### src/rtl/dram_write_merger_pkg.sv
`default_nettype none
// ============================================================================
// Module   : dram_write_merger_pkg
// Purpose  : Shared configuration defaults and merger state encoding.
// Revision : 1.0
// ============================================================================
package dram_write_merger_pkg;

  localparam int c_global_addr_bw      = 32;
  localparam int c_data_bw             = 32;
  localparam int c_cache_size          = 8;
  localparam int c_dramw_merge_timeout = 8;

  typedef enum logic [1:0] {
    ST_EMPTY   = 2'd0,
    ST_COLLECT = 2'd1,
    ST_ISSUE   = 2'd2
  } merge_state_e;

endpackage
`default_nettype wire

### src/rtl/dram_write_merger_line_merge.sv
`default_nettype none
// ============================================================================
// Module   : dram_line_merge
// Purpose  : Word-masked overlay of a new partial line onto a staged line.
// Revision : 1.0
// ============================================================================
module dram_line_merge
  import dram_write_merger_pkg::*;
#(
  parameter int DBW   = c_data_bw,
  parameter int CSIZE = c_cache_size
) (
  input  logic [CSIZE-1:0][DBW-1:0] i_old_data,
  input  logic [CSIZE-1:0]          i_old_mask,
  input  logic [CSIZE-1:0][DBW-1:0] i_new_data,
  input  logic [CSIZE-1:0]          i_new_mask,
  output logic [CSIZE-1:0][DBW-1:0] o_data,
  output logic [CSIZE-1:0]          o_mask,
  output logic                      o_full
);

  for (genvar k = 0; k < CSIZE; k++) begin : g_word
    assign o_data[k] = i_new_mask[k] ? i_new_data[k] : i_old_data[k];
  end

  assign o_mask = i_old_mask | i_new_mask;
  assign o_full = &o_mask;

endmodule
`default_nettype wire

### src/rtl/dram_write_merger.sv
`default_nettype none
// ============================================================================
// Module   : dram_write_merger
// Purpose  : Merges consecutive same-line partial writes into one DRAM write.
//            Optional counters o_n_merge/o_n_issue under DRAMW_MERGE_STAT_EN.
// Revision : 1.0
// ============================================================================
module dram_write_merger
  import dram_write_merger_pkg::*;
#(
  parameter int GBW     = c_global_addr_bw,
  parameter int DBW     = c_data_bw,
  parameter int CSIZE   = c_cache_size,
  parameter int TIMEOUT = c_dramw_merge_timeout
) (
  input  logic                      i_clk,
  input  logic                      i_rst,
  input  logic                      wi_rdy,
  output logic                      wi_ack,
  input  logic [GBW-1:0]            i_dramwa,
  input  logic [CSIZE-1:0][DBW-1:0] i_dramwd,
  input  logic [CSIZE-1:0]          i_dramw_mask,
  input  logic                      i_flush,
  output logic                      dramw_rdy,
  input  logic                      dramw_ack,
  output logic [GBW-1:0]            o_dramwa,
  output logic [CSIZE-1:0][DBW-1:0] o_dramwd,
  output logic [CSIZE-1:0]          o_dramw_mask,
  output logic                      o_idle
`ifdef DRAMW_MERGE_STAT_EN
  ,
  output logic [31:0]               o_n_merge,
  output logic [31:0]               o_n_issue
`endif
);

  localparam int                 c_tmr_w   = (TIMEOUT < 1) ? 1 : $clog2(TIMEOUT + 1);
  localparam logic [c_tmr_w-1:0] c_timeout = c_tmr_w'(TIMEOUT);

  merge_state_e              r_state;
  logic [GBW-1:0]            r_addr;
  logic [CSIZE-1:0][DBW-1:0] r_data;
  logic [CSIZE-1:0]          r_mask;
  logic [c_tmr_w-1:0]        r_timer;

  logic                      w_collect;
  logic                      w_same_addr;
  logic                      w_in_nz;
  logic                      w_mrg_full;
  logic [CSIZE-1:0][DBW-1:0] w_old_data;
  logic [CSIZE-1:0][DBW-1:0] w_mrg_data;
  logic [CSIZE-1:0]          w_old_mask;
  logic [CSIZE-1:0]          w_mrg_mask;

  assign w_collect   = (r_state == ST_COLLECT);
  assign w_same_addr = (i_dramwa == r_addr);
  assign w_in_nz     = |i_dramw_mask;

  // A fresh capture overlays an empty line, so unmasked words of a new entry are zero.
  assign w_old_data = w_collect ? r_data : '0;
  assign w_old_mask = w_collect ? r_mask : '0;

  dram_line_merge #(
    .DBW   (DBW),
    .CSIZE (CSIZE)
  ) u_line_merge (
    .i_old_data (w_old_data),
    .i_old_mask (w_old_mask),
    .i_new_data (i_dramwd),
    .i_new_mask (i_dramw_mask),
    .o_data     (w_mrg_data),
    .o_mask     (w_mrg_mask),
    .o_full     (w_mrg_full)
  );

  always_comb begin
    wi_ack = 1'b0;
    if (!i_rst) begin
      case (r_state)
        ST_EMPTY:   wi_ack = wi_rdy;
        ST_COLLECT: wi_ack = wi_rdy && w_same_addr;
        ST_ISSUE:   wi_ack = wi_rdy && dramw_ack;
        default:    wi_ack = 1'b0;
      endcase
    end
  end

  always_ff @(posedge i_clk or posedge i_rst) begin
    if (i_rst) begin
      r_state <= ST_EMPTY;
      r_addr  <= '0;
      r_data  <= '0;
      r_mask  <= '0;
      r_timer <= '0;
    end else begin
      case (r_state)
        ST_EMPTY: begin
          if (wi_rdy && w_in_nz) begin
            r_addr  <= i_dramwa;
            r_data  <= w_mrg_data;
            r_mask  <= w_mrg_mask;
            r_timer <= '0;
            r_state <= ST_COLLECT;
          end
        end
        ST_COLLECT: begin
          if (wi_rdy && w_same_addr) begin
            r_data  <= w_mrg_data;
            r_mask  <= w_mrg_mask;
            r_timer <= '0;
            if (w_mrg_full || i_flush) r_state <= ST_ISSUE;
          end else if (wi_rdy || i_flush || (&r_mask) || (r_timer == c_timeout)) begin
            r_state <= ST_ISSUE;
          end else begin
            r_timer <= r_timer + c_tmr_w'(1);
          end
        end
        ST_ISSUE: begin
          // The entry stays frozen until DRAM takes it; a waiting input refills it in the same cycle.
          if (dramw_ack) begin
            if (wi_rdy && w_in_nz) begin
              r_addr  <= i_dramwa;
              r_data  <= w_mrg_data;
              r_mask  <= w_mrg_mask;
              r_timer <= '0;
              r_state <= ST_COLLECT;
            end else begin
              r_mask  <= '0;
              r_state <= ST_EMPTY;
            end
          end
        end
        default: r_state <= ST_EMPTY;
      endcase
    end
  end

  assign dramw_rdy    = (r_state == ST_ISSUE);
  assign o_dramwa     = r_addr;
  assign o_dramwd     = r_data;
  assign o_dramw_mask = r_mask;
  assign o_idle       = (r_state == ST_EMPTY);

`ifdef DRAMW_MERGE_STAT_EN
  logic [31:0] r_n_merge;
  logic [31:0] r_n_issue;

  always_ff @(posedge i_clk or posedge i_rst) begin
    if (i_rst) begin
      r_n_merge <= '0;
      r_n_issue <= '0;
    end else begin
      if (w_collect && wi_ack)     r_n_merge <= r_n_merge + 32'd1;
      if (dramw_rdy && dramw_ack)  r_n_issue <= r_n_issue + 32'd1;
    end
  end

  assign o_n_merge = r_n_merge;
  assign o_n_issue = r_n_issue;
`endif

endmodule
`default_nettype wire

### config.mk
export PLATFORM = asap7
export DESIGN_NAME = dram_write_merger
export DESIGN_NICKNAME = d
export VERILOG_FILES = /design/src/rtl/dram_write_merger_pkg.sv /design/src/rtl/dram_write_merger_line_merge.sv /design/src/rtl/dram_write_merger.sv
export SDC_FILE = /design/constraint.sdc
export NUM_CORES = 1
export LEC_CHECK = 0
export BUFFER_PORTS_ARGS = -buffer_cell BUFx4_ASAP7_75t_R
export CORE_UTILIZATION = 50
export CORNER = TC
export CTS_CLUSTER_DIAMETER = 30
export CTS_CLUSTER_SIZE = 24
export DETAILED_ROUTE_END_ITERATION = 12
export PLACE_DENSITY_LB_ADDON = 0.15
export RECOVER_POWER = 50
export SLEW_MARGIN = 15
export SYNTH_ARGS = -nofsm -noshare
export SYNTH_HDL_FRONTEND = slang
export SYNTH_SLANG_ARGS = --single-unit
### constraint.sdc
# times in ps, capacitances in fF
create_clock -name i_clk -period 1392 [get_ports i_clk]
set_input_delay 69.6 -clock i_clk [delete_from_list [all_inputs] [get_ports i_clk]]
set_output_delay 69.6 -clock i_clk [all_outputs]
set_load 1 [all_outputs]
==> results.yml, run 1 <==
run_status:
  status: "complete, but fails checks"
  failed_checks: "slew limit"
pwr:
  power_density_mw_per_mm2: 4020
  power_frac_comb_pct: 49.9
  seqPwrFrac_pct: 39.8
  p_switching_w: 0.000361
  peakVddDrop_uv: 1280
  power.share.switching_pct: 32.1
  pwr-share-clk_pct: 10.3
  p_leak_nw: 194
  intPower_w: 0.000764
cts:
  cts_setup_buffers: 0
  insertion_delay_ps: 94
  clkTransAtPathRegs_ps: 26
  cts_hold_buf: 140
  cts_root_buffer: "BUFx4"
  tritoncts: "built"
  cts.sinks: 302
  cts_buffers: 16
  htreeDepth: 1
  post_cts_resized: 0
  clockBufferDepth: 3
grt:
  grt_max_degree: 208
  grt-ovfl-total: 0
  grt_pass1_wl_um: 8270
  grt_usage_pct: 14.2
  grt_pass1_vias: 14900
setup_path:
  worstSetupStartpointType: "flip-flop"
  crit_path_end_kind: "flip-flop"
  max_stage_delay_ps: 102
  worstPathRequired_ps: 1479
  worstSetupPathType: "flip-flop to flip-flop"
  crit_family: "compound AO/OA/AOI/OAI gates"
  critPathSlowestCell: "AO21x2"
  crit_fanout: 72
  arrival_ps: 735
  cp.buffers_inverters: 3
  crit_chain: "INVx1 > AND2x2 > AND5x1 > AND4x1 > AO21x2 > BUFx6f > BUFx24 > OAI21x1 > AO32x1"
sta:
  holdWs_ps: 4.24
  finalMaxSlewViolations: 255
  period_needed_ps: 647
  layout_setup_ws_ps: 745
  max_freq_ghz: 1.55
  min_period_over_period_pct: 46.5
  fin_skew_ps: 6.84
  worst_pin_slew_ps: 513
  hold_viol_final: 0
  rsz0062_at_grt: "false"
  setup_viol: 0
  slew_headroom_pct: -60.2
  fin_tns_setup_ps: 0
layout:
  fillers: 1603
  final_cells: 2389
  diodes: 0
  area_delta_synth_final_pct: 49.4
  regArea_um2: 114
  layout.nets: 2548
  design_area_um2: 280
  multi_input_area_um2: 49.3
  drive_above_1_share_pct: 43.1
place:
  place_area_um2: 256
  dp_hpwl_um: 4020
  io_buffers: 599
  gp_congestion: 0.596
  pre_cts_slack_ps: 659
  place_inst: 2094
detailed_routing:
  antenna_left: 0
  dr.pass1.iters: 4
  wirelength_um: 5790
  via_per_inst: 7.10
  drtIter0Drc: 716
  post-route-drc-count: 0
  wl_m2_um: 1620
  wl_m4_um: 1000
  vias: 17000
  wl_per_cell_um: 2.42
  wl_m3_um: 2740
logic_synthesis:
  syn_area_per_cell_um2: 0.163
  synth_warnings: 1
  syn_inst: 1146
  netlist_area_um2: 187
  ys_ff_latch: 302
  synth_cell_types: 30
  ys_seq_area_share_pct: 61.1
worst_hold_path:
  hold_class: "primary input to flip-flop"
floorplanning:
  dieHeight_um: 21.4
  start_util_pct: 50.7
  die_area_um2: 456
  ios: 600
  core_um2: 370
  fp.dieW_um: 21.4
  num_rows: 71
flow_run:
  cap_violations: 0
-- cells in the mapped netlist --
| master | n | area share (%) |
|---|---|---|
| OAI21x1 | 10 | 0.62 |
| XOR2x2 | 18 | 1.5 |
| AO21x1 | 55 | 2.6 |
| AOI21x1 | 1 | 0.062 |
| NAND2x1 | 7 | 0.33 |
| AOI22x1 | 2 | 0.16 |
| OR5x1 | 2 | 0.12 |
| BUFx12f | 2 | 0.28 |
| AO32x1 | 257 | 16 |
| AND4x1 | 9 | 0.49 |
| TIEHIx1 | 1 | 0.023 |
| OR4x1 | 3 | 0.16 |
| AND2x4 | 1 | 0.078 |
| OAI22x1 | 1 | 0.078 |
| OR3x1 | 2 | 0.093 |
| AND3x1 | 4 | 0.19 |
| OA211x2 | 1 | 0.062 |
| DFFASRHQNx1 | 302 | 61 |
| OA22x2 | 4 | 0.31 |
| BUFx6f | 35 | 2.7 |
| AO221x1 | 2 | 0.16 |
| AO222x2 | 1 | 0.093 |
| BUFx3 | 5 | 0.23 |
| AND5x1 | 2 | 0.12 |
| BUFx2 | 56 | 2.2 |
| AND2x2 | 7 | 0.33 |
| INVx1 | 304 | 7.1 |
| NOR2x1 | 13 | 0.61 |
| AO21x2 | 1 | 0.055 |
| OA21x2 | 38 | 2.1 |
-- stage by stage --
step / util (%) / total power [W]
CTS: 72.8 / 0.00111
finish: 75.7 / 0.00113
floorplan: - / 0.000756
detailed placement: 69.3 / 0.000996
global route: 75.7 / 0.00116
global placement: 69.3 / 0.000989
-- state kept, by name (all words and copies together) (netlist names) --
register      cells
o_dramw_mask      8
o_dramwa         32
o_dramwd        256
r_state           2
r_timer           4
-- cell usage in the layout (no fill, tap or decap), types with 3 or more instances in the layout --
| cell type | Yosys | routed |
|---|---|---|
| OA21x2 | 38 | 38 |
| BUFx4 | 0 | 602 |
| INVx1 | 304 | 304 |
| AND3x1 | 4 | 4 |
| TIEHIx1 | 1 | 302 |
| OR4x1 | 3 | 3 |
| BUFx2 | 56 | 277 |
| AO21x1 | 55 | 55 |
| NAND2x1 | 7 | 7 |
| AO32x1 | 257 | 257 |
| NOR2x1 | 13 | 13 |
| DFFASRHQNx1 | 302 | 302 |
| XOR2x2 | 18 | 18 |
| OAI21x1 | 10 | 10 |
| AND4x1 | 9 | 9 |
| BUFx8 | 0 | 14 |
| OA22x2 | 4 | 4 |
| AND2x2 | 7 | 7 |
-- cell type report --
cell class	instances	share of cell area, %
Sequential cell	302	40.9
Clock inverter	1	0.0521
Timing Repair Buffer	880	29.5
Inverter	304	4.75
Tap cell	142	1.48
Multi-Input combinational cell	441	17.6
Clock buffer	17	0.985
Tie cell	302	4.72
-- power by group through the flow --
stage / clock [W] / sequential (W) / combinational, W
after floorplan: 0 / 0.000452 / 0.000304
after global placement: 0 / 0.000453 / 0.000536
after detailed placement: 0 / 0.000454 / 0.000541
after CTS: 0.000116 / 0.000447 / 0.000550
after global routing: 0.000122 / 0.000453 / 0.000585
final: 0.000116 / 0.000448 / 0.000562
-- cells by family (layout without fill, tap and decap cells) --
group	Yosys count	in the layout	share of synthesized area, %
simple gates	50	50	2.52
buf+inv	402	1202	12.5
xor+xnor	18	18	1.54
other cells	1	302	0.0234
compound gates	373	373	22.2
flops	302	302	61.1
-- path summary, 6_finish.rpt --
kind | from | to | slack [ps] | cells past startpoint
min in group asynchronous | i_rst | o_dramwd[38]$_DFFE_PP0P_ | 102 | 3
min | i_dramwd[126] | o_dramwd[126]$_DFFE_PP0P_ | 4 | 2
max | r_state[0]$_DFFE_PP0P_ | o_dramwd[207]$_DFFE_PP0P_ | 745 | 9
max in group asynchronous | i_rst | o_dramwd[158]$_DFFE_PP0P_ | 905 | 5
min reg2reg | o_dramwd[144]$_DFFE_PP0P_ | o_dramwd[144]$_DFFE_PP0P_ | 67 | 2
max reg2reg | r_state[0]$_DFFE_PP0P_ | o_dramwd[207]$_DFFE_PP0P_ | 745 | 9
-- layer usage --
layer  vias to the layer above  GRT usage [%]
M1                        5877              -
M2                        8925           30.0
M3                        1772           27.0
M4                         382           7.60
M5                           2           5.97
M6                           0              0
M7                           -              0
(Power assumes the default switching activity.)
==> run 2: changes to the inputs <==
--- a/config.mk
+++ b/config.mk
@@ -5,8 +5,9 @@
 export SDC_FILE = /design/constraint.sdc
 export NUM_CORES = 1
 export LEC_CHECK = 0
+export ABC_AREA = 1
 export BUFFER_PORTS_ARGS = -buffer_cell BUFx4_ASAP7_75t_R
-export CORE_UTILIZATION = 50
+export CORE_UTILIZATION = 48
 export CORNER = TC
 export CTS_CLUSTER_DIAMETER = 30
 export CTS_CLUSTER_SIZE = 24
==> constraint.sdc (replaced) <==
# times in ps, capacitances in fF
create_clock -name i_clk -period 565 [get_ports i_clk]
set_input_delay 28.25 -clock i_clk [delete_from_list [all_inputs] [get_ports i_clk]]
set_output_delay 28.25 -clock i_clk [all_outputs]
set_load 1 [all_outputs]
==> run 2 against run 1 <==
Net effect: the run now ends clean; utilization decreased by 1.5 points; via count up 23%; critical path type is now primary input to async pin; combinational power rose to 3.3 times the previous value; first-iteration DRC count fell by 50%; largest cell class unchanged.
==> results.yml, run 2 <==
logic_synthesis:
  netlist.area_leader.share_pct: 49.2
  synth_most_common_cell: "INVx1"
  yosys.area_share.adder_pct: 0
  synth_compound_area_share_pct: 23.7
  synth_cell_types: 28
  syn_area_per_cell_um2: 0.137
  synth_warnings: 1
  ys_seq_area_share_pct: 49.2
  synth_area_leader_cell: "DFFASRHQNx1"
  syn_inst: 1692
  async_reset_ff_share_pct: 100
  netlist_area_um2: 233
  synth-simple-area-share_pct: 12.2
  synth_flop_cell: "DFFASRHQNx1"
  ys_ff_latch: 302
  yosys.area_share.xor_xnor_pct: 2.34
  synth_common_cells: "INVx1 (475), OAI21x1 (434), DFFASRHQNx1 (302)"
  yosys-top-cells-area: "DFFASRHQNx1 (49%), OAI21x1 (22%), INVx1 (8.9%)"
  synth_comb_area_leader: "compound AO/OA/AOI/OAI gates"
setup_path:
  crit_fanout: 74
  r2r_end: "o_dramwd[100]$_DFFE_PP0P_"
  arrival_ps: 562
  worstSetupPathType: "primary input to async pin"
  reg2reg_depth: 10
  r2r_slack_ps: 119
  crit_path_end_kind: "async pin"
  worstSetupStartpointType: "primary input"
  worstReg2RegStart: "o_dramwa[13]$_DFFE_PP0P_"
  worstPathRequired_ps: 672
detailed_routing:
  via_per_inst: 6.24
  dr.pass1.iters: 4
  vias: 20800
  wl_per_cell_um: 2.10
  drtIter0Drc: 360
  wirelength_um: 7000
  post-route-drc-count: 0
  antenna_left: 0
layout:
  area_delta_synth_final_pct: 53.2
  fillers: 2146
  drive_above_1_share_pct: 45.1
  largest_register_ffs: 256
  final_cell_mix: "BUFx2 (638), BUFx4 (599), INVx1 (475)"
  diodes: 0
  final_common_cell: "BUFx2"
  layout.nets: 3466
sta:
  rsz0062_at_grt: "false"
  slew_headroom_pct: 19.3
  max_freq_ghz: 2.20
  holdWs_ps: 1.16
  hold_viol_final: 0
  period_needed_ps: 455
  fin_tns_setup_ps: 0
  setup_viol: 0
  finalMaxSlewViolations: 0
  min_period_over_period_pct: 80.6
  worst_pin_slew_ps: 258
  fin_skew_ps: 11.3
cts:
  clkTransAtPathRegs_ps: 20
  clockBufferDepth: 3
  tritoncts: "built"
  cts_setup_buffers: 0
  htreeDepth: 1
  cts.sinks: 302
  cts_buffers: 16
  insertion_delay_ps: 90
  cts_root_buffer: "BUFx8"
grt:
  grt-ovfl-total: 0
  grt_pass1_vias: 19300
  grt_pass1_wl_um: 10400
  grt_max_degree: 166
  grt_usage_pct: 14.0
place:
  io_buffers: 599
  dp_hpwl_um: 4670
  gp_congestion: 0.566
pwr:
  intPower_w: 0.00211
  pwr-share-clk_pct: 11.5
  seqPwrFrac_pct: 34.6
  p_switching_w: 0.00137
  power_frac_comb_pct: 53.9
  power_density_mw_per_mm2: 9780
  power.share.switching_pct: 39.4
  p_leak_nw: 268
  peakVddDrop_uv: 6540
flow_run:
  cap_violations: 0
worst_hold_path:
  worstHoldStart: "i_dramwd[114]"
  hold_class: "primary input to flip-flop"
  min_path_cells: 5
  hold_path_end: "o_dramwd[114]$_DFFE_PP0P_"
floorplanning:
  num_rows: 81
  start_util_pct: 48.4
  ios: 600
  die_area_um2: 577
  fp.dieW_um: 24.0
  dieHeight_um: 24.0
  core_um2: 481
run_status:
  status: "complete, no violations"
[run 2: changes by cell type after synthesis, moves of 36 or more]
cell | previous run | this run
OA21x2 | 38 | 2
AND2x2 | 7 | 113
INVx1 | 304 | 475
AO32x1 | 257 | 0
NAND2x1 | 7 | 107
OAI21x1 | 10 | 434
[run 2: layout make-up]
cell class	instances	area (um^2)	share of cell area, %
inverters	477	20.9	5.87
clock buffers	17	5.02	1.41
tie cells	302	13.2	3.71
clock inverters	1	0.146	0.0409
flip-flops and latches	302	114	32.1
well taps	162	4.72	1.33
repair buffers	1246	109	30.6
multi-input cells	820	88.9	24.9
[run 2: worst max-delay path by stage]
stage / startpoint / endpoint / slack [ps] / cells past startpoint
floorplan: i_rst / o_dramw_mask[0]$_DFFE_PP0P_ / 127 / 1
global placement: o_dramwa[6]$_DFFE_PP0P_ / o_dramwd[10]$_DFFE_PP0P_ / 164 / 10
detailed placement: r_state[0]$_DFFE_PP0P_ / o_dramwd[67]$_DFFE_PP0P_ / 160 / 6
CTS: r_state[1]$_DFFE_PP0P_ / o_dramwd[67]$_DFFE_PP0P_ / 151 / 7
global route: r_state[0]$_DFFE_PP0P_ / o_dramwd[15]$_DFFE_PP0P_ / 102 / 7
finish: i_rst / o_dramwd[119]$_DFFE_PP0P_ / 110 / 8
[run 2: metal layers]
layer	track usage [%]	routed length, um
M4	5.88	985
M5	4.32	391
M6	0	0
M3	29.1	3500
M2	29.5	2120
M7	0	0
[run 2: stage by stage]
| step | instance area [um^2] | std cells | setup slack [ps] | util, % | total power (W) |
|---|---|---|---|---|---|
| 2_1_floorplan | 246 | 1993 | 127 | - | 0.00232 |
| 3_3_place_gp | 305 | 2673 | 164 | 63.4 | 0.00298 |
| 3_5_place_dp | 305 | 2673 | 160 | 63.4 | 0.00300 |
| 4_1_cts | 349 | 3230 | 151 | 72.7 | 0.00347 |
| 5_1_grt | 356 | 3327 | 102 | 74.2 | 0.00361 |
| 6_report | 356 | 3327 | 110 | 74.2 | 0.00349 |
[run 2: critical path, stage by stage]
cell and delay (ps):
BUFx2 16, BUFx2 18, BUFx4 26, BUFx2 19, INVx1 72, BUFx2 135, BUFx24 76, BUFx2 112
[run 2: kinds of logic (layout without fill, tap and decap cells)]
group,count (synthesis),after routing
buffers and inverters,569,1741
AO/OA/AOI/OAI,483,483
AND/OR/NAND/NOR,303,303
flip-flops,302,302
XOR/XNOR,34,34
other,1,302
[run 2: power groups by stage]
stage / sequential [W] / combinational (W) / clock [W]
after global placement: 0.00121 / 0.00177 / 0
final: 0.00121 / 0.00188 / 0.000402
after global routing: 0.00122 / 0.00197 / 0.000421
after CTS: 0.00120 / 0.00186 / 0.000406
after floorplan: 0.00120 / 0.00112 / 0
after detailed placement: 0.00122 / 0.00179 / 0
[run 2: repair_timing]
action,CTS,global route
hold endpoints to repair,371,131
hold buffers,539,95
resized for setup,0,0
==> run 3: changes to the inputs <==
==> constraint.sdc (replaced) <==
# times in ps, capacitances in fF
create_clock -name i_clk -period 400 [get_ports i_clk]
set_input_delay 20 -clock i_clk [delete_from_list [all_inputs] [get_ports i_clk]]
set_output_delay 20 -clock i_clk [all_outputs]
set_load 1 [all_outputs]
==> run 3 against run 2 <==
Net effect: total power is 45% higher; wire length is 4.8% higher; die area stayed put; hold slack better by 1.2 ps; first-iteration DRC count is 1.9% higher; cell area is 3.9% higher; cell count is 5.1% higher; sequential share of layout area is 1.2 points lower; clock power is 42% higher; sequential cell count stayed put.
==> results.yml, run 3 (synthesis gave the netlist of run 2 again) <==
run_status:
  status: "complete, no violations"
setup_path:
  crit_chain: "XNOR2x2 > NOR2x1 > NAND2x1 > NOR2x2 > NAND2x2 > NOR3x1 > OAI21x1 > BUFx3 > BUFx6f > OAI21x1 > OAI21x1"
  path_common_cell: "OAI21x1"
  worstSetupPathType: "flip-flop to flip-flop"
  r2r_slack_ps: 5
  cp.buffers_inverters: 2
  crit_path_end_kind: "flip-flop"
  worstSetupStartpointType: "flip-flop"
  worstReg2RegStart: "o_dramwa[13]$_DFFE_PP0P_"
  crit_fanout: 39
  r2r_end: "o_dramwd[109]$_DFFE_PP0P_"
  arrival_ps: 456
  worstPathRequired_ps: 461
  max_stage_delay_ps: 74
  reg2reg_depth: 11
  crit_family: "simple AND/OR/NAND/NOR gates"
  critPathSlowestCell: "DFFASRHQNx1"
place:
  io_buffers: 599
  dp_hpwl_um: 4830
  place_inst: 2696
  gp_congestion: 0.579
  place_area_um2: 308
grt:
  grt_pass1_vias: 19700
  grt_usage_pct: 14.5
  grt_max_degree: 142
  grt_pass1_wl_um: 10800
  grt-ovfl-total: 0
detailed_routing:
  wirelength_um: 7330
  wl_per_cell_um: 2.10
  via_per_inst: 6.20
  dr.pass1.iters: 3
  post-route-drc-count: 0
  vias: 21700
  drtIter0Drc: 367
  antenna_left: 0
floorplanning:
  fp.dieW_um: 24.0
  dieHeight_um: 24.0
  die_area_um2: 577
  core_um2: 481
  ios: 600
  start_util_pct: 48.4
  num_rows: 81
layout:
  layout.nets: 3636
  area_delta_synth_final_pct: 59.2
  final_cells: 3497
  design_area_um2: 370
  diodes: 0
  largest_register_ffs: 256
  utilization_pct: 77.0
  final_common_cell: "BUFx2"
  final_cell_mix: "BUFx2 (786), BUFx4 (599), INVx1 (475)"
  drive_above_1_share_pct: 47.9
cts:
  cts.sinks: 302
  clkTransAtPathRegs_ps: 22
  cts_root_buffer: "BUFx8"
  insertion_delay_ps: 88
  cts_setup_buffers: 0
  tritoncts: "built"
  cts_buffers: 16
  clockBufferDepth: 3
  htreeDepth: 1
flow_run:
  cap_violations: 0
pwr:
  peakVddDrop_uv: 10200
  power_density_mw_per_mm2: 13600
  power_frac_comb_pct: 54.8
  seqPwrFrac_pct: 33.8
  intPower_w: 0.00306
  power.share.switching_pct: 39.3
  pwr-share-clk_pct: 11.3
  fin_total_pwr_w: 0.00505
  p_leak_nw: 284
  p_switching_w: 0.00199
sta:
  fin_skew_ps: 8.52
  max_freq_ghz: 2.53
  fin_tns_setup_ps: 0
  period_needed_ps: 395
  min_period_over_period_pct: 98.8
  hold_viol_final: 0
  setup_viol: 0
  finalMaxSlewViolations: 0
  worst_pin_slew_ps: 260
  slew_headroom_pct: 18.8
worst_hold_path:
  hold_path_end: "o_dramwd[228]$_DFFE_PP0P_"
  hold_class: "primary input to flip-flop"
  min_path_cells: 6
  worstHoldStart: "i_dramwd[228]"
## run 3: changes by cell type in the layout (fill, tap and decap cells not counted), sizes merged
| cell | previous run | this run |
|---|---|---|
| BUF | 1263 | 1433 |
## run 3: cell type report
type	instances	area, um^2
multi-input combinational	820	88.9
inverter	477	20.9
clock inverter	1	0.146
tie	302	13.2
tap	162	4.72
sequential	302	114
fill	2003	111
timing repair buffer	1416	123
clock buffer	17	5.02
## run 3: per-layer routing
metal / up-vias / GRT usage (%) / wire, um
M7: - / 0 / 0
M6: 2 / 0.255 / 6
M5: 4 / 4.66 / 382
M4: 404 / 7.59 / 1120
M3: 1827 / 29.7 / 3680
M2: 11400 / 29.2 / 2140
M1: 8008 / - / -
## run 3: worst max path at each step
| stage | endpoint | from | depth (start not counted) | slack, ps |
|---|---|---|---|---|
| 6_report | o_dramwd[109]$_DFFE_PP0P_ | o_dramwa[13]$_DFFE_PP0P_ | 11 | 5 |
| 5_1_grt | wi_ack | o_dramwa[13]$_DFFE_PP0P_ | 9 | -2 |
| 4_1_cts | o_dramwd[67]$_DFFE_PP0P_ | o_dramwa[9]$_DFFE_PP0P_ | 12 | 8 |
| 3_5_place_dp | o_dramwd[31]$_DFFE_PP0P_ | o_dramwa[19]$_DFFE_PP0P_ | 9 | 19 |
| 3_3_place_gp | o_dramwd[16]$_DFFE_PP0P_ | o_dramwa[19]$_DFFE_PP0P_ | 9 | 27 |
| 2_1_floorplan | o_dramwd[39]$_DFFE_PP0P_ | o_dramwa[13]$_DFFE_PP0P_ | 12 | 65 |
## run 3: timing repair
action | in CTS | in global routing
gates resized for setup | 0 | 2
endpoints found under the setup margin | 0 | 5
hold buffers | 545 | 237
endpoints found under the hold margin | 427 | 172
## run 3: power by group through the flow
stage,sequential [W],combinational [W],clock [W]
after global routing,0.00173,0.00289,0.000598
after floorplan,0.00169,0.00158,0
after detailed placement,0.00172,0.00257,0
after CTS,0.00170,0.00269,0.000576
final,0.00171,0.00277,0.000572
after global placement,0.00171,0.00254,0
## run 3: worst reg2reg max path: cells and delay by family, from the launching register on
kind            cells  stage delay [ps]
compound gates      3               99
xor+xnor            1               39
buf+inv             2               71
flops               1               74
simple gates        5               87
## run 3: stage by stage
step | hold WS [ps] | setup WS [ps]
final | 2.36 | 4.91
after global placement | 49.7 | 27.3
after floorplan | 24.2 | 65.2
after CTS | -40.4 | 7.84
after global routing | 0.825 | -1.85
after detailed placement | 50.0 | 19.3
